--- src/rtl/led_mask_pkg.sv ---
// ---------------------------------------------------------------------------
// led_mask_pkg
//   Shared sizing constants and types for the masked LED SubCells sequencer.
//   SLICES is the number of 8-bit slices per 64-bit share. Each issued slice
//   carries a tag, which is its slice index. The tag travels alongside the
//   S-box core latency so that results land in the right byte.
// ---------------------------------------------------------------------------
package led_mask_pkg;

  localparam int STATE_W  = 64;
  localparam int SLICE_W  = 8;
  localparam int SLICES   = STATE_W / SLICE_W;
  localparam int SBOX_LAT = 3;
  localparam int RND_W    = 90;
  localparam int SHARES   = 3;

  localparam int TAG_W = $clog2(SLICES);
  // One extra bit so the counters can hold the terminal value SLICES.
  localparam int CNT_W = $clog2(SLICES + 1);

  localparam logic [CNT_W-1:0] SLICES_CNT = CNT_W'(SLICES);

  typedef enum logic [1:0] {
    IDLE,
    ISSUE,
    DRAIN,
    DONE
  } ctrl_state_e;

  typedef logic [TAG_W-1:0] tag_t;

  // One in-flight slot of the S-box core: valid marks a real slice, not a bubble.
  typedef struct packed {
    logic valid;
    tag_t tag;
  } slot_t;

endpackage

--- src/rtl/led_masked_subcells_ctrl_if.sv ---
// ---------------------------------------------------------------------------
// led_masked_subcells_ctrl_if
//   Bus between the SubCells sequencer and the external masked S-box core.
//   master (sequencer): drives sb_in1..3 (one slice per share) and sb_r
//                       (fresh randomness); receives sb_out1..3.
//   slave  (S-box core): the mirror image.
//   Each share has its own lanes. Nothing in this bus mixes shares.
// ---------------------------------------------------------------------------
interface led_masked_subcells_ctrl_if;
  import led_mask_pkg::*;

  logic [SLICE_W-1:0] sb_in1;
  logic [SLICE_W-1:0] sb_in2;
  logic [SLICE_W-1:0] sb_in3;
  logic [RND_W-1:0]   sb_r;
  logic [SLICE_W-1:0] sb_out1;
  logic [SLICE_W-1:0] sb_out2;
  logic [SLICE_W-1:0] sb_out3;

  modport master (
    output sb_in1, sb_in2, sb_in3, sb_r,
    input  sb_out1, sb_out2, sb_out3
  );

  modport slave (
    input  sb_in1, sb_in2, sb_in3, sb_r,
    output sb_out1, sb_out2, sb_out3
  );

endinterface

--- src/rtl/slot_tag_pipe.sv ---
// ---------------------------------------------------------------------------
// slot_tag_pipe
//   A shift register, SBOX_LAT deep, of {valid, tag}. It runs in lockstep with
//   the S-box core, which has no enable. The head entry describes the core
//   output that is present in the current cycle.
//   Ports:
//     clk, rst  clock and synchronous active-high clear of every slot
//     slot_i    slot pushed this cycle (valid=0 for a bubble)
//     slot_o    slot whose result is on the core outputs now
// ---------------------------------------------------------------------------
module slot_tag_pipe
  import led_mask_pkg::*;
(
  input  logic  clk,
  input  logic  rst,
  input  slot_t slot_i,
  output slot_t slot_o
);

  generate
    for (genvar gi = 0; gi < SBOX_LAT; gi++) begin : g_stage
      slot_t stage_q;
      if (gi == 0) begin : g_first
        always_ff @(posedge clk) begin
          if (rst) stage_q <= '0;
          else     stage_q <= slot_i;
        end
      end else begin : g_next
        always_ff @(posedge clk) begin
          if (rst) stage_q <= '0;
          else     stage_q <= g_stage[gi-1].stage_q;
        end
      end
    end
  endgenerate

  assign slot_o = g_stage[SBOX_LAT-1].stage_q;

endmodule

--- src/rtl/led_masked_subcells_ctrl.sv ---
// ---------------------------------------------------------------------------
// led_masked_subcells_ctrl
//   Sequencer for the LED SubCells layer on a 3-share 64-bit state. In each
//   cycle where randomness is available, it issues one 8-bit slice per share
//   to the external masked S-box core. It then collects the core's delayed
//   results back into three 64-bit result registers.
//   Ports:
//     clk, rst                 clock, synchronous active-high reset
//     start_i                  begin a layer (honoured only in IDLE)
//     state_in1_i..3_i         input shares, latched with start_i
//     rnd_in_i / rnd_valid_i   PRNG word and its freshness flag
//     rnd_ack_o                word consumed this cycle (a slice was issued)
//     sb                       master side of the S-box core bus
//     busy_o                   layer in progress (ISSUE or DRAIN)
//     done_o                   one-cycle pulse when all results are captured
//     state_out1_o..3_o        substituted shares, held until overwritten
// ---------------------------------------------------------------------------
module led_masked_subcells_ctrl
  import led_mask_pkg::*;
(
  input  logic                clk,
  input  logic                rst,
  input  logic                start_i,
  input  logic [STATE_W-1:0]  state_in1_i,
  input  logic [STATE_W-1:0]  state_in2_i,
  input  logic [STATE_W-1:0]  state_in3_i,
  input  logic [RND_W-1:0]    rnd_in_i,
  input  logic                rnd_valid_i,
  output logic                rnd_ack_o,
  led_masked_subcells_ctrl_if.master sb,
  output logic                busy_o,
  output logic                done_o,
  output logic [STATE_W-1:0]  state_out1_o,
  output logic [STATE_W-1:0]  state_out2_o,
  output logic [STATE_W-1:0]  state_out3_o
);

  ctrl_state_e       state_q;
  logic [CNT_W-1:0]  issue_cnt_q;
  logic [CNT_W-1:0]  issue_cnt_d;
  logic [CNT_W-1:0]  coll_cnt_q;
  logic [CNT_W-1:0]  coll_cnt_d;
  logic              busy_q;
  logic              done_q;

  logic              load;
  logic              issue;
  logic              capture;
  slot_t             push_slot;
  slot_t             head_slot;

  logic [STATE_W-1:0] state_in_w [SHARES];
  logic [SLICE_W-1:0] sb_out_w   [SHARES];
  logic [SLICE_W-1:0] sb_in_w    [SHARES];
  logic [STATE_W-1:0] result_w   [SHARES];

  // Issue is gated by state. This way rnd_valid outside ISSUE never consumes
  // randomness and never pushes a valid slot.
  assign load    = (state_q == IDLE) && start_i;
  assign issue   = (state_q == ISSUE) && rnd_valid_i;
  assign capture = head_slot.valid && ((state_q == ISSUE) || (state_q == DRAIN));

  assign issue_cnt_d = issue_cnt_q + CNT_W'(issue);
  assign coll_cnt_d  = coll_cnt_q + CNT_W'(capture);

  // A bubble pushes an all-zero slot, so the tag carries no stale index.
  assign push_slot = {issue, (issue ? issue_cnt_q[TAG_W-1:0] : TAG_W'(0))};

  slot_tag_pipe u_slot_tag_pipe (
    .clk    (clk),
    .rst    (rst),
    .slot_i (push_slot),
    .slot_o (head_slot)
  );

  // Control FSM. The transitions look at the post-increment counts. As a
  // result, DRAIN starts right after the last issue, and DONE starts right
  // after the last capture.
  always_ff @(posedge clk) begin
    if (rst) begin
      state_q     <= IDLE;
      issue_cnt_q <= '0;
      coll_cnt_q  <= '0;
      busy_q      <= 1'b0;
      done_q      <= 1'b0;
    end else begin
      done_q <= 1'b0;
      unique case (state_q)
        IDLE: begin
          if (start_i) begin
            state_q     <= ISSUE;
            issue_cnt_q <= '0;
            coll_cnt_q  <= '0;
            busy_q      <= 1'b1;
          end
        end
        ISSUE: begin
          issue_cnt_q <= issue_cnt_d;
          coll_cnt_q  <= coll_cnt_d;
          if (issue_cnt_d == SLICES_CNT) state_q <= DRAIN;
        end
        DRAIN: begin
          coll_cnt_q <= coll_cnt_d;
          if (coll_cnt_d == SLICES_CNT) begin
            state_q <= DONE;
            busy_q  <= 1'b0;
            done_q  <= 1'b1;
          end
        end
        DONE: begin
          state_q <= IDLE;
        end
        default: begin
          state_q <= IDLE;
        end
      endcase
    end
  end

  assign state_in_w[0] = state_in1_i;
  assign state_in_w[1] = state_in2_i;
  assign state_in_w[2] = state_in3_i;

  assign sb_out_w[0] = sb.sb_out1;
  assign sb_out_w[1] = sb.sb_out2;
  assign sb_out_w[2] = sb.sb_out3;

  // Per-share datapath. Each share has its own shift register and its own
  // result register. The only signals shared between shares are the
  // load/issue/capture strobes and the head tag.
  generate
    for (genvar gi = 0; gi < SHARES; gi++) begin : g_share
      logic [STATE_W-1:0] shift_q;
      logic [STATE_W-1:0] result_q;

      always_ff @(posedge clk) begin
        if (rst) begin
          shift_q  <= '0;
          result_q <= '0;
        end else begin
          if (load) begin
            shift_q <= state_in_w[gi];
          end else if (issue) begin
            shift_q <= shift_q >> SLICE_W;
          end
          // The result register is not cleared on start. Each byte is
          // overwritten only when its own slice comes back from the core.
          if (capture) begin
            result_q[head_slot.tag*SLICE_W +: SLICE_W] <= sb_out_w[gi];
          end
        end
      end

      // Bubbles drive zeros into the core instead of the pending slice.
      assign sb_in_w[gi]  = issue ? shift_q[SLICE_W-1:0] : '0;
      assign result_w[gi] = result_q;
    end
  endgenerate

  assign sb.sb_in1 = sb_in_w[0];
  assign sb.sb_in2 = sb_in_w[1];
  assign sb.sb_in3 = sb_in_w[2];
  assign sb.sb_r   = rnd_in_i;

  assign rnd_ack_o    = issue;
  assign busy_o       = busy_q;
  assign done_o       = done_q;
  assign state_out1_o = result_w[0];
  assign state_out2_o = result_w[1];
  assign state_out3_o = result_w[2];

endmodule
--- src/flat_wrapper.sv ---
// flat-port wrapper written by rule: the top's interface ports become plain ports
module led_masked_subcells_ctrl_flat import led_mask_pkg::*;
  (clk, rst, start_i, state_in1_i, state_in2_i, state_in3_i, rnd_in_i, rnd_valid_i, rnd_ack_o, busy_o, done_o, state_out1_o, state_out2_o, state_out3_o, sb_sb_in1, sb_sb_in2, sb_sb_in3, sb_sb_r, sb_sb_out1, sb_sb_out2, sb_sb_out3);
  led_masked_subcells_ctrl_if sb_i ();
  input  logic clk;
  input  logic rst;
  input  logic start_i;
  input  logic [STATE_W-1:0] state_in1_i;
  input  logic [STATE_W-1:0] state_in2_i;
  input  logic [STATE_W-1:0] state_in3_i;
  input  logic [RND_W-1:0] rnd_in_i;
  input  logic rnd_valid_i;
  output logic rnd_ack_o;
  output logic busy_o;
  output logic done_o;
  output logic [STATE_W-1:0] state_out1_o;
  output logic [STATE_W-1:0] state_out2_o;
  output logic [STATE_W-1:0] state_out3_o;
  output wire logic [$bits(sb_i.sb_in1)-1:0] sb_sb_in1;
  output wire logic [$bits(sb_i.sb_in2)-1:0] sb_sb_in2;
  output wire logic [$bits(sb_i.sb_in3)-1:0] sb_sb_in3;
  output wire logic [$bits(sb_i.sb_r)-1:0] sb_sb_r;
  input wire logic [$bits(sb_i.sb_out1)-1:0] sb_sb_out1;
  input wire logic [$bits(sb_i.sb_out2)-1:0] sb_sb_out2;
  input wire logic [$bits(sb_i.sb_out3)-1:0] sb_sb_out3;
  assign sb_sb_in1 = sb_i.sb_in1;
  assign sb_sb_in2 = sb_i.sb_in2;
  assign sb_sb_in3 = sb_i.sb_in3;
  assign sb_sb_r = sb_i.sb_r;
  assign sb_i.sb_out1 = sb_sb_out1;
  assign sb_i.sb_out2 = sb_sb_out2;
  assign sb_i.sb_out3 = sb_sb_out3;
  led_masked_subcells_ctrl u_core (.clk(clk), .rst(rst), .start_i(start_i), .state_in1_i(state_in1_i), .state_in2_i(state_in2_i), .state_in3_i(state_in3_i), .rnd_in_i(rnd_in_i), .rnd_valid_i(rnd_valid_i), .rnd_ack_o(rnd_ack_o), .sb(sb_i), .busy_o(busy_o), .done_o(done_o), .state_out1_o(state_out1_o), .state_out2_o(state_out2_o), .state_out3_o(state_out3_o));
endmodule
--- config.mk ---
export PLATFORM = ihp-sg13g2
export DESIGN_NAME = led_masked_subcells_ctrl_flat
export DESIGN_NICKNAME = d
export VERILOG_FILES = /design/src/rtl/led_mask_pkg.sv /design/src/rtl/led_masked_subcells_ctrl_if.sv /design/src/rtl/slot_tag_pipe.sv /design/src/rtl/led_masked_subcells_ctrl.sv /design/src/flat_wrapper.sv
export SDC_FILE = /design/constraint.sdc
export NUM_CORES = 1
export LEC_CHECK = 0
export ABC_CLOCK_PERIOD_IN_PS = 1650
export CORE_MARGIN = 24
export CORE_UTILIZATION = 60
export CTS_CLUSTER_DIAMETER = 150
export DETAILED_ROUTE_END_ITERATION = 12
export DONT_BUFFER_PORTS = 1
export GPL_TIMING_DRIVEN = 0
export PLACE_DENSITY = 0.8
export SYNTH_ARGS = -nofsm -noshare
export SYNTH_HDL_FRONTEND = slang
export SYNTH_HIERARCHICAL = 1
export SYNTH_SLANG_ARGS = --single-unit
export TNS_END_PERCENT = 50
--- constraint.sdc ---
create_clock -name clk -period 1.65 [get_ports clk]
set_clock_uncertainty 0.2 [all_clocks]
set_input_delay 0.165 -clock clk [delete_from_list [all_inputs] [get_ports clk]]
set_output_delay 0.165 -clock clk [all_outputs]
set_load 0.02 [all_outputs]
=== Yosys cells after proc, flatten, opt, wreduce, memory -nomap -nowiden ===
Cells that the tools add are included.

* Output and inout port bits: 309
* Word-level logic and storage cells: 73
* Input bits: 310
* Bits in registers: 408

* Add/subtract/negate cells: 3
* Equality and inequality tests: 8
* Reductions and logical operators: 16
* Bitwise logic cells: 2
* Shift-type cells: 4
* Mux-type cells: 23

{| class="wikitable"
|+ Operators with widths
! cell !! number
|-
| $mux W64 || 6
|-
| $bwmux W64 || 3
|-
| $shiftx A8 B34 Y64 || 3
|-
| $shift A8 B34 Y64 const A || 1
|-
| $neg A6 Y34 || 1
|-
| $mux W8 || 3
|-
| $pmux W4 S2 || 2
|-
| $add A4 B1 Y4 || 2
|-
| $eq A4 B4 Y1 const B || 2
|-
| $pmux W2 S4 || 1
|-
| $reduce_bool A2 Y1 || 4
|-
| $mux W2 || 3
|-
| $ne A2 B2 Y1 const B || 3
|-
| $reduce_and A3 Y1 || 2
|-
| $reduce_or A2 Y1 || 3
|-
| $eq A2 B2 Y1 const B || 2
|-
| $mux W4 || 1
|-
| $reduce_and A2 Y1 || 2
|-
| $logic_and A1 B1 Y1 || 3
|-
| $mux W1 || 3
|-
| $eq A2 B1 Y1 const B || 1
|-
| $logic_not A2 Y1 || 1
|-
| $not A1 Y1 || 2
|-
| $pmux W1 S2 || 1
|-
| $logic_or A1 B1 Y1 || 1
|}

=== Longest topological paths before layout ===
Gate-level depths: netlist of run 1.

* Depth after elaboration: 7
* Mapped depth: 8
* Mapped depth without buffers: 4

=== Cells and area by module ===
Netlist of run 1, hierarchy kept.

{| class="wikitable"
|+ Modules (own cells, without submodules)
! module !! area each (um^2) !! sequential area each (um^2) !! cells each !! times used
|-
| led_masked_subcells_ctrl || 34527.2 || 19399.6 || 2086 || 1
|-
| slot_tag_pipe || 785.6 || 587.9 || 26 || 1
|}

=== Least setup slack after synthesis of run 1 ===
Ideal clock, no wire load.

* Path type: flip-flop to flip-flop
* From: register u_core.state_q[1]
* To: register u_core.g_share[1].result_q[0] (netlist: u_core/state_out2_o[0])
* Library setup time: 0.127 ns
* Slack: 0.213 ns
* Period minus slack after synthesis: 1.437 ns
* Arrival time: 1.110 ns
* Cell stages (with the launch flop): 8
* Required time: 1.323 ns
* Buffers on the path: 3
* Path through: dfrbpq_1 -> buf_8 -> xnor2_1 -> buf_8 -> nor4_2 -> buf_8 -> nand2_2 -> a21oi_2

* Longest elaborated chain between the ends: 3
* Elaborated cells between the ends (all ways): 4
* Those cells by class: eq/ne (2); reduce/logical (2)

{| class="wikitable"
|+ Ends and longest elaborated chain
! what !! RTL line !! RTL
|-
| start: declaration || led_masked_subcells_ctrl.sv:38 || <nowiki>ctrl_state_e state_q;</nowiki>
|-
| start signal: assignment || led_masked_subcells_ctrl.sv:81 || <nowiki>state_q <= IDLE;</nowiki>
|-
| start signal: assignment || led_masked_subcells_ctrl.sv:91 || <nowiki>state_q <= ISSUE;</nowiki>
|-
| start signal: assignment || led_masked_subcells_ctrl.sv:100 || <nowiki>if (issue_cnt_d == SLICES_CNT) state_q <= DRAIN;</nowiki>
|-
| $eq A2 B1 Y1 / $eq A2 B2 Y1 (equally long branches) || led_masked_subcells_ctrl.sv:61 || <nowiki>assign capture = head_slot.valid && ((state_q == ISSUE) || (state_q == DRAIN));</nowiki>
|-
| $logic_or A1 B1 Y1 (*) || led_masked_subcells_ctrl.sv:61 ||
|-
| $logic_and A1 B1 Y1 (*) || led_masked_subcells_ctrl.sv:61 ||
|-
| end signal: indexed assignment || led_masked_subcells_ctrl.sv:149 || <nowiki>result_q[head_slot.tag*SLICE_W +: SLICE_W] <= sb_out_w[gi];</nowiki>
|-
| end: declaration || led_masked_subcells_ctrl.sv:134 || <nowiki>logic [STATE_W-1:0] result_q;</nowiki>
|}

Mark *: on every way between the ends. The rest lies on a longest branch, timed or not.
A chain may end at the register's enable or synchronous reset.

=== Worst setup path in the final report of run 1 ===
* From: register u_core.state_q[0]
* To: register u_core.g_share[0].shift_q[45]

* Longest elaborated chain between the ends: 3
* Elaborated cells between the ends (all ways): 6
* Those cells by class: eq/ne (1); mux (1); reduce/logical (4)

{| class="wikitable"
|+ Ends and longest elaborated chain
! what !! RTL line !! RTL
|-
| $eq A2 B1 Y1 / $logic_not A2 Y1 (equally long branches) || led_masked_subcells_ctrl.sv:60, led_masked_subcells_ctrl.sv:59 ||
|-
| $logic_and A1 B1 Y1 (on tied branches) || led_masked_subcells_ctrl.sv:60, led_masked_subcells_ctrl.sv:59 ||
|-
| $reduce_bool A2 Y1 (no source line) / $mux W64 (equally long branches) || -- ||
|-
| end signal: assignment || led_masked_subcells_ctrl.sv:142 || <nowiki>shift_q <= state_in_w[gi];</nowiki>
|-
| end signal: assignment || led_masked_subcells_ctrl.sv:144 || <nowiki>shift_q <= shift_q >> SLICE_W;</nowiki>
|-
| end: declaration || led_masked_subcells_ctrl.sv:133 || <nowiki>logic [STATE_W-1:0] shift_q;</nowiki>
|}

Parallel ways exist; a longest one is shown, timed or not.

==> reports/metrics.csv, run 1 <==
metric;value;unit
status;complete, but fails checks;
failing checks;setup timing;
FF+latch count, synth;408;
final hold vios;0;
top cell family by delay on the critical path;buffers and inverters;
total grt overflow;0;
Final nets;3327;
r2r worst-path depth;9;
routed len/inst;40.9;um
post-synth top area cell;dfrbpq_1;
RePlAce Congestion;0.599;
Clock transition at path regs;30;ps
share of cells above drive strength 1;12.7;%
Layout Utilization;82.4;%
global-route wire length before repair;163000;um
Comb pwr share;8.8;%
hold depth;4;
Most used DFF post-synth;dfrbpq_1;
Synth warnings;5;
Total Wirelength;123000;um
tap cells;0;
CP Cell Sequence;buf_8, nand3b_1, buf_8, buf_1, buf_1, buf_2, and2_1, a221oi_1, nor3_1;
DP Wirelength;84400;um
H-tree depth;3;
NetSw;4.46;mW
Max Transition Viols Final;0;
syn avg cell area;16.7;um^2
Hold Crit Class;in2reg;
root buf cell;buf_8;
final worst slack;-94.3;ps
area of the multi-input gates;12900;um^2
Power Total;24.5;mW
Antenna Violating Nets Remaining;0;
Worst Path Class, Setup;reg2reg;
Die Height;291;um
register area;20000;um^2
WHS Endpoint;u_core/issue_cnt_q[1];
leakage;1060;nW
crit start category;register;
Rows;63;
Sw Ratio;18.2;%
area delta synth->final;34.6;%
leading post-synthesis cells by cell area;dfrbpq_1 (57%), nand2_1 (8.5%), a21oi_1 (5.9%), a221oi_1 (5.2%), buf_1 (4.7%);
vias;20764;
Critical Path RT;1610;ps
Pre-Repair DR Iteration Count;5;
via/cell ratio;6.88;
max-cap viol count;0;
final setup TNS;-488;ps
maximum buffer depth of the clock tree;3;
most numerous cell in the Yosys netlist;nand2_1;
IO Pins;619;
flop-to-flop setup slack;-90;ps
RR Endpoint;u_core/g_share[0].shift_q[45];
initial drt markers;2546;
pin count of the biggest net entering global routing;11;
reg2reg start;u_core/state_q[0];
fmax;0.573;GHz
crit path time final;1740;ps
Port Buf Inserts;0;
most frequent cells after synthesis;nand2_1 (414), dfrbpq_1 (408), buf_1 (230);
CTS Sinks;408;
top-area cell type share of the netlist area;56.6;%
crit-path max FO;8;
Syn Inst Count;2112;
slew margin rel.;87.2;%
initial antenna violation count;0;
DRC viols;0;
Overall Global Routing Usage;17.3;%
Die W;291;um
max-fanout violation count;0;
Layout fillers;1903;
worst path arrival time;1700;ps
sequential share of the synthesized area;56.6;%
actual slew at the worst max-slew pin;320;ps
Cell Pwr Density;516;nW/um^2
number of global-route vias before repair;18814;
fin crit share;106;%
Core Region;57700;um^2
ANT cells;0;
Flop pwr share;57.3;%
CP Buf/Inv Count;5;
Inserted Clock Buffers;60;
setup violators final;16;
Int Power;20.1;mW
Clk pwr share;33.9;%
Max stage delay cell, worst path;nor3_1;
critical path endpoint category;register;
Initial Utilization;61.2;%
Synth cell types;34;
worst skew pair latency;340;ps
Synth Cell Area;35300;um^2
hold path startpoint;rst;
CP max stage delay;210;ps
maximum vdd drop;11.2;mV
CTS tree;done;
RSZ-0062 raised after global routing;true;
die area;84500;um^2
## what timing repair did
action / in CTS / in global routing
hold buffers: 225 / 0
setup buffers: 20 / 33
pin swaps: 16 / 22
resized for setup: 160 / 138
gates cloned: 0 / 0
endpoints found under the setup margin: 392 / 328
hold endpoints to repair: 403 / 0
## sequential cells by signal (all words and copies together), names as in the netlist
name / flops
u_core/state_out1_o: 64
u_core/state_q: 2
u_core/state_out2_o: 64
u_core/u_slot_tag_pipe/g_stage.stage_q: 8
u_core/busy_o: 1
u_core/issue_cnt_q: 4
u_core/state_out3_o: 64
u_core/g_share.shift_q: 192
u_core/done_o: 1
u_core/u_slot_tag_pipe/slot_o: 4
u_core/coll_cnt_q: 4
## kinds of logic after synthesis
group                  share of synthesized area, %
AND/OR/NAND/NOR                                21.6
AO/OA/AOI/OAI                                  14.2
flip-flops                                     56.6
buffers and inverters                          7.41
multiplexers                                  0.103
other                                        0.0411
XOR/XNOR                                     0.0411
## placed cells by master (no fill, tap or decap), drive strengths merged
cell type / count
or2: 1
nand2: 434
nand2b: 5
a21o: 1
and2: 149
and3: 1
nand4: 4
dlygate4sd3: 225
nand3: 3
inv: 7
a221oi: 126
nand3b: 4
or3: 8
nor3: 136
mux2: 2
dfrbpq: 408
a22oi: 69
nor2b: 25
o21ai: 6
xnor2: 1
tiehi: 408
or4: 1
nor2: 158
buf: 585
nor4: 5
a21oi: 248
## power by group through the flow
stage / Sequential (mW) / Clock (mW) / Combinational [mW]
6_report: 14.1 / 8.31 / 2.15
5_1_grt: 14.1 / 8.60 / 2.26
4_1_cts: 14.0 / 8.13 / 1.87
3_5_place_dp: 14.1 / 0 / 1.39
3_3_place_gp: 14.1 / 0 / 1.26
2_1_floorplan: 14.1 / 0 / 0.976
## worst register-to-register path: cells and delay by family (launching register included)
family,cells,stage delay (ps)
buffers and inverters,5,730
AOI/OAI and AO/OA,1,50
DFF,1,190
and+or+nand+nor,3,400
## worst max-delay path by stage
stage,start,end,slack (ps),cells after the start
after floorplan,u_core/state_q[1],u_core/state_out2_o[0],210,7
after global placement,u_core/state_q[0],sb_sb_in3[1],-220,7
after detailed placement,u_core/state_q[0],sb_sb_in2[7],-780,11
after CTS,u_core/state_q[0],sb_sb_in2[7],-190,11
after global routing,u_core/state_q[0],u_core/g_share[0].shift_q[45],-110,10
final,u_core/state_q[0],u_core/g_share[0].shift_q[45],-90,9
## stage by stage
step                instances  area, um^2  setup WS (ps)  hold slack [ps]
finish                   3020       47500          -94.3             33.3
global route             3020       47500           -110             24.0
floorplan                2518       38300            213             17.8
global placement         2518       38300           -217             33.1
CTS                      2992       46700           -188             12.2
detailed placement       2683       39500           -783             33.0
## layout make-up
class,instances,share of cell area [%]
timing repair buffer,446,12.7
buffer,299,6.02
tie,408,6.23
multi-input combinational,1387,27.1
clock buffer,65,5.79
inverter,7,0.111
sequential,408,42.0
## per-layer routing
metal,wire [um],part of all wire [%],track usage (%),up-vias
Metal1,-,-,-,8888
Metal2,58400,47,45.0,9908
Metal3,46800,38,23.8,1880
Metal4,17800,14,2.87,88
Metal5,417,0.34,0,-
(Power assumes the default switching activity.)
==> run 2: changes to the inputs <==
--- a/config.mk
+++ b/config.mk
@@ -6,13 +6,15 @@
 export NUM_CORES = 1
 export LEC_CHECK = 0
 export ABC_CLOCK_PERIOD_IN_PS = 1650
-export CORE_MARGIN = 24
+export CORE_MARGIN = 20
 export CORE_UTILIZATION = 60
 export CTS_CLUSTER_DIAMETER = 150
 export DETAILED_ROUTE_END_ITERATION = 12
 export DONT_BUFFER_PORTS = 1
+export GPL_ROUTABILITY_DRIVEN = 0
 export GPL_TIMING_DRIVEN = 0
 export PLACE_DENSITY = 0.8
+export SETUP_SLACK_MARGIN = 0.4
 export SYNTH_ARGS = -nofsm -noshare
 export SYNTH_HDL_FRONTEND = slang
 export SYNTH_HIERARCHICAL = 1
==> run 2 against run 1 <==
  * The flow finishes with violations (DRC, setup timing)
  * Clock-buffer cell count is the same
  * Worst hold slack lost 18 ps
  * Non-clock buffer count is 28 higher
  * Power up 3.1%
  * Critical path type unchanged
  * Largest power group unchanged
==> reports/metrics.csv, run 2 (synthesis results as in run 1) <==
metric;value;unit
Most flops, register;u_core/g_share.shift_q;
CP Cell Sequence;buf_8, buf_16, buf_1, buf_1, buf_1, nor2b_2, a22oi_1, buf_8, buf_1, buf_8, a22oi_1, nor2_1;
Cell Pwr Density;493;nW/um^2
Rows;63;
worst path arrival time;2050;ps
Hold Crit Class;in2reg;
fmax;0.489;GHz
Max Transition Viols Final;0;
CTS Sinks;408;
commonest non-fill, non-tap cells in the layout;tiehi (408), dfrbpq_1 (407), buf_1 (288), nand2_1 (257), dlygate4sd3_1 (222);
status;complete, but fails checks;
CP startpoint;u_core/state_q[0];
initial antenna violation count;0;
DRC viols;2;
global-route wire length before repair;178000;um
CP Buf/Inv Count;8;
worst skew pair latency;370;ps
Power Total;25.3;mW
Worst Path Class, Setup;reg2reg;
H-tree depth;3;
flop-to-flop setup slack;-390;ps
Pre-Repair DR Iteration Count;12;
maximum vdd drop;6.33;mV
maximum buffer depth of the clock tree;3;
Final nets;3355;
share of cells above drive strength 1;21.8;%
Clock transition at path regs;30;ps
actual slew at the worst max-slew pin;374;ps
final hold vios;0;
Max stage delay cell, worst path;a22oi_1;
top cell family by delay on the critical path;buffers and inverters;
area delta synth->final;45.1;%
Core Region;57700;um^2
initial drt markers;3242;
IO Pins;619;
vias;22750;
via/cell ratio;7.46;
root buf cell;buf_8;
final worst slack;-394;ps
Port Buf Inserts;0;
leakage;981;nW
commonest non-fill, non-tap cell in the layout;tiehi;
most frequent CP cell;buf_1;
max-fanout violation count;0;
crit-path max FO;8;
total grt overflow;0;
RSZ-0062 raised after global routing;true;
slew margin rel.;85.1;%
crit start category;register;
Non-Filler Instances;3048;
ANT cells;0;
Total Wirelength;146000;um
setup violators final;215;
hold path startpoint;rst;
pin count of the biggest net entering global routing;11;
Largest register FFs;192;
Overall Global Routing Usage;20.0;%
Antenna Violating Nets Remaining;0;
placed insts;2686;
Critical Path RT;1660;ps
Die Height;283;um
reg2reg start;u_core/state_q[0];
number of global-route vias before repair;19895;
die area;79900;um^2
Initial Utilization;61.2;%
critical path endpoint category;register;
crit path time final;2040;ps
Layout Utilization;88.7;%
CTS tree;done;
Inserted Clock Buffers;60;
DP Wirelength;82300;um
tap cells;0;
max-cap viol count;0;
routed len/inst;47.7;um
Die W;283;um
failing checks;DRC, setup timing;
CP max stage delay;220;ps
fin crit share;124;%
-- run 2: worst register-to-register path, stage delays in order, from the launching register on --
cell,delay (ps)
dfrbpq_2,190
buf_8,80
buf_16,70
buf_1,130
buf_1,110
buf_1,80
nor2b_2,100
a22oi_1,220
buf_8,160
buf_1,160
buf_8,130
a22oi_1,110
nor2_1,170
-- run 2: what timing repair did --
action / 4_1_cts / 5_1_grt
setup buffers: 57 / 14
endpoints found under the setup margin: 424 / 425
hold endpoints to repair: 401 / 0
pin swaps: 67 / 56
hold buffers: 222 / 0
gates resized for setup: 367 / 209
-- run 2: area by class of cell --
type	count	area, um^2
Buffer	308	3920
Clock buffer	65	2750
Fill cell	1399	6500
Inverter	7	52.6
Multi-Input combinational cell	1387	13900
Sequential cell	408	20000
Tie cell	408	2960
Timing Repair Buffer	465	7640
-- run 2: power by group --
part	switching, mW	internal (mW)	total, mW
registers	0.226	13.9	14.1
logic	1.58	1.17	2.75
clock network	3.14	5.29	8.44
-- run 2: path summary, 6_finish.rpt --
kind                                                                endpoint  cells after the start
worst max-delay path                           u_core/g_share[2].shift_q[56]                     12
worst min-delay path                                    u_core/coll_cnt_q[0]                      4
worst max register to register                 u_core/g_share[2].shift_q[56]                     12
worst min register to register  u_core/u_slot_tag_pipe/g_stage[1].stage_q[1]                      1
-- run 2: routing by layer --
layer / GRT usage (%) / part of all wire (%) / vias to the layer above / wire, um
Metal5: 0.0342 / 0.95 / - / 1380
Metal4: 5.94 / 20 / 283 / 29700
Metal3: 26.4 / 36 / 2808 / 52400
Metal2: 51.2 / 43 / 10716 / 62000
Metal1: - / - / 8943 / -
-- run 2: metrics by stage --
step	cell area, um^2	setup TNS [ps]	worst slack [ps]	hold WS (ps)
after global placement	39100	-219	-34.7	28.3
after global routing	51200	-48020	-419	31.7
final	51200	-45090	-394	14.9
after detailed placement	40300	-142900	-732	29.7
after CTS	49900	-4740	-175	2.57
after floorplan	39100	0	264	17.8
==> run 3: changes to the inputs <==
--- a/config.mk
+++ b/config.mk
@@ -5,16 +5,15 @@
 export SDC_FILE = /design/constraint.sdc
 export NUM_CORES = 1
 export LEC_CHECK = 0
-export ABC_CLOCK_PERIOD_IN_PS = 1650
+export ABC_CLOCK_PERIOD_IN_PS = 1850
 export CORE_MARGIN = 20
-export CORE_UTILIZATION = 60
+export CORE_UTILIZATION = 56
 export CTS_CLUSTER_DIAMETER = 150
 export DETAILED_ROUTE_END_ITERATION = 12
 export DONT_BUFFER_PORTS = 1
 export GPL_ROUTABILITY_DRIVEN = 0
 export GPL_TIMING_DRIVEN = 0
-export PLACE_DENSITY = 0.8
-export SETUP_SLACK_MARGIN = 0.4
+export PLACE_DENSITY = 0.78
 export SYNTH_ARGS = -nofsm -noshare
 export SYNTH_HDL_FRONTEND = slang
 export SYNTH_HIERARCHICAL = 1
==> constraint.sdc (replaced) <==
create_clock -name clk -period 1.85 [get_ports clk]
set_clock_uncertainty 0.2 [all_clocks]
set_input_delay 0.185 -clock clk [delete_from_list [all_inputs] [get_ports clk]]
set_output_delay 0.185 -clock clk [all_outputs]
set_load 0.02 [all_outputs]
==> run 3 against run 2 <==
  * The run now ends clean
  * Final cell count decreased by 1.8%
  * Clock-buffer cell count unchanged
  * Final area decreased by 9.1%
  * Register-to-register slack improved by 410 ps
  * Maximum frequency increased by 11%
  * Routed wire length decreased by 23%
  * Worst setup slack improved by 410 ps
  * Via count decreased by 14%
  * Clock power decreased by 13%
  * Sequential power decreased by 11%
  * Combinational power decreased by 36%
  * Critical path type unchanged
  * Critical endpoint is now u_core/g_share[1].shift_q[41]
  * Largest power group unchanged
  * Highest routed layer unchanged
==> reports/metrics.csv, run 3 (synthesis results as in run 1) <==
metric;value;unit
status;completed;
crit start category;register;
initial drt markers;2028;
Layout Utilization;75.7;%
CTS Sinks;408;
Rows;65;
maximum buffer depth of the clock tree;3;
Non-Filler Instances;2993;
DP Wirelength;82300;um
Die Height;291;um
r2r worst-path depth;9;
Int Power;17.8;mW
Power Total;21.6;mW
final hold vios;0;
max layer used;Metal5;
total grt overflow;0;
Clk pwr share;34.0;%
Flop pwr share;57.9;%
commonest non-fill, non-tap cell in the layout;nand2_1;
placed insts;2683;
ANT cells;0;
worst path arrival time;1820;ps
final instance area;46600;um^2
H-tree depth;3;
Critical Path RT;1830;ps
Total Wirelength;111000;um
worst slack at placement;-546;ps
Worst Path Class, Setup;reg2reg;
root buf cell;buf_8;
Hold Worst Slack;40.8;ps
vias;19501;
Pre-Repair DR Iteration Count;5;
slew margin rel.;86.6;%
register area;20000;um^2
via/cell ratio;6.52;
CTS tree;done;
share of cells above drive strength 1;9.12;%
Clock transition at path regs;30;ps
Layout fillers;2415;
fin crit share;99.3;%
Die W;291;um
die area;84800;um^2
Comb pwr share;8.1;%
pin count of the biggest net entering global routing;11;
Hold Crit Class;in2reg;
DRC viols;0;
Most flops, register;u_core/g_share.shift_q;
area delta synth->final;31.9;%
critical path endpoint category;register;
flop-to-flop setup slack;10;ps
max-fanout violation count;0;
setup violators final;0;
Overall Global Routing Usage;16.4;%
reg2reg start;u_core/state_q[0];
maximum vdd drop;11.4;mV
Setup crit end;u_core/g_share[1].shift_q[41];
routed len/inst;37.2;um
IO Pins;619;
Antenna Violating Nets Remaining;0;
initial antenna violation count;1;
final setup TNS;0;ps
WL Metal2;55500;um
CP startpoint;u_core/state_q[0];
max-cap viol count;0;
fmax;0.544;GHz
Final nets;3300;
NetSw;3.81;mW
crit-path max FO;8;
global-route wire length before repair;157000;um
crit path time final;1840;ps
tap cells;0;
Inserted Clock Buffers;60;
actual slew at the worst max-slew pin;335;ps
Largest register FFs;192;
leakage;1300;nW
final worst slack;12.8;ps
Sw Ratio;17.6;%
Initial Utilization;57.4;%
wire length on Metal3;44100;um
placed cell areas;39500;um^2
Metal4 routed WL;11500;um
Port Buf Inserts;0;
Core Region;61600;um^2
worst skew pair latency;340;ps
Max Transition Viols Final;0;
commonest non-fill, non-tap cells in the layout;nand2_1 (413), tiehi (408), dfrbpq_1 (406), buf_1 (374), a21oi_1 (228);
Cell Pwr Density;465;nW/um^2
number of global-route vias before repair;18303;
RR Endpoint;u_core/g_share[1].shift_q[41];
area of the multi-input gates;12800;um^2
-- run 3: cell types whose count changed in the layout (fill, tap and decap cells not counted), sizes merged --
cell | before | now
buf | 616 | 561
-- run 3: final cells by class --
class                   instances  area share, %
inverters                       7          0.113
multi-input cells            1387           27.4
clock buffers                  65           5.91
tie cells                     408           6.36
plain buffers                 305           5.86
flip-flops and latches        408           42.9
repair buffers                413           11.4
-- run 3: worst min-delay path by stage --
stage / startpoint / end / slack, ps / cells after the start
4_1_cts: rnd_valid_i / u_core/issue_cnt_q[2] / 6 / 4
3_5_place_dp: rst / u_core/u_slot_tag_pipe/g_stage[0].stage_q[0] / 50 / 1
6_report: rnd_valid_i / u_core/issue_cnt_q[2] / 40 / 4
3_3_place_gp: u_core/u_slot_tag_pipe/g_stage[1].stage_q[2] / u_core/u_slot_tag_pipe/slot_o[2] / 50 / 1
2_1_floorplan: rst / u_core/u_slot_tag_pipe/g_stage[0].stage_q[0] / 40 / 1
5_1_grt: rnd_valid_i / u_core/issue_cnt_q[1] / 50 / 4
-- run 3: critical path, stage by stage (launching register included) --
cell	delay (ps)
dfrbpq_2	190
buf_8	80
nor2b_1	70
buf_2	150
buf_2	160
buf_2	180
buf_1	140
buf_1	190
a221oi_1	150
nor3_1	170
-- run 3: layer usage --
layer | up-vias | GRT usage, %
Metal4 | 24 | 2.22
Metal2 | 9338 | 42.9
Metal3 | 1313 | 22.8
Metal5 | - | 0
Metal1 | 8826 | -
-- run 3: power by group through the flow --
stage | registers (mW) | logic [mW] | clock network (mW)
after floorplan | 12.5 | 0.871 | 0
after global placement | 12.6 | 1.12 | 0
after detailed placement | 12.6 | 1.25 | 0
after CTS | 12.5 | 1.63 | 7.29
after global routing | 12.5 | 1.89 | 7.61
final | 12.5 | 1.76 | 7.36
-- run 3: what timing repair did --
| action | in CTS | in global routing |
|---|---|---|
| gates resized for setup | 69 | 39 |
| pin swaps | 10 | 3 |
| endpoints found under the setup margin | 302 | 270 |
| hold buffers | 222 | 0 |
| setup buffers | 16 | 4 |
| hold endpoints to repair | 403 | 0 |
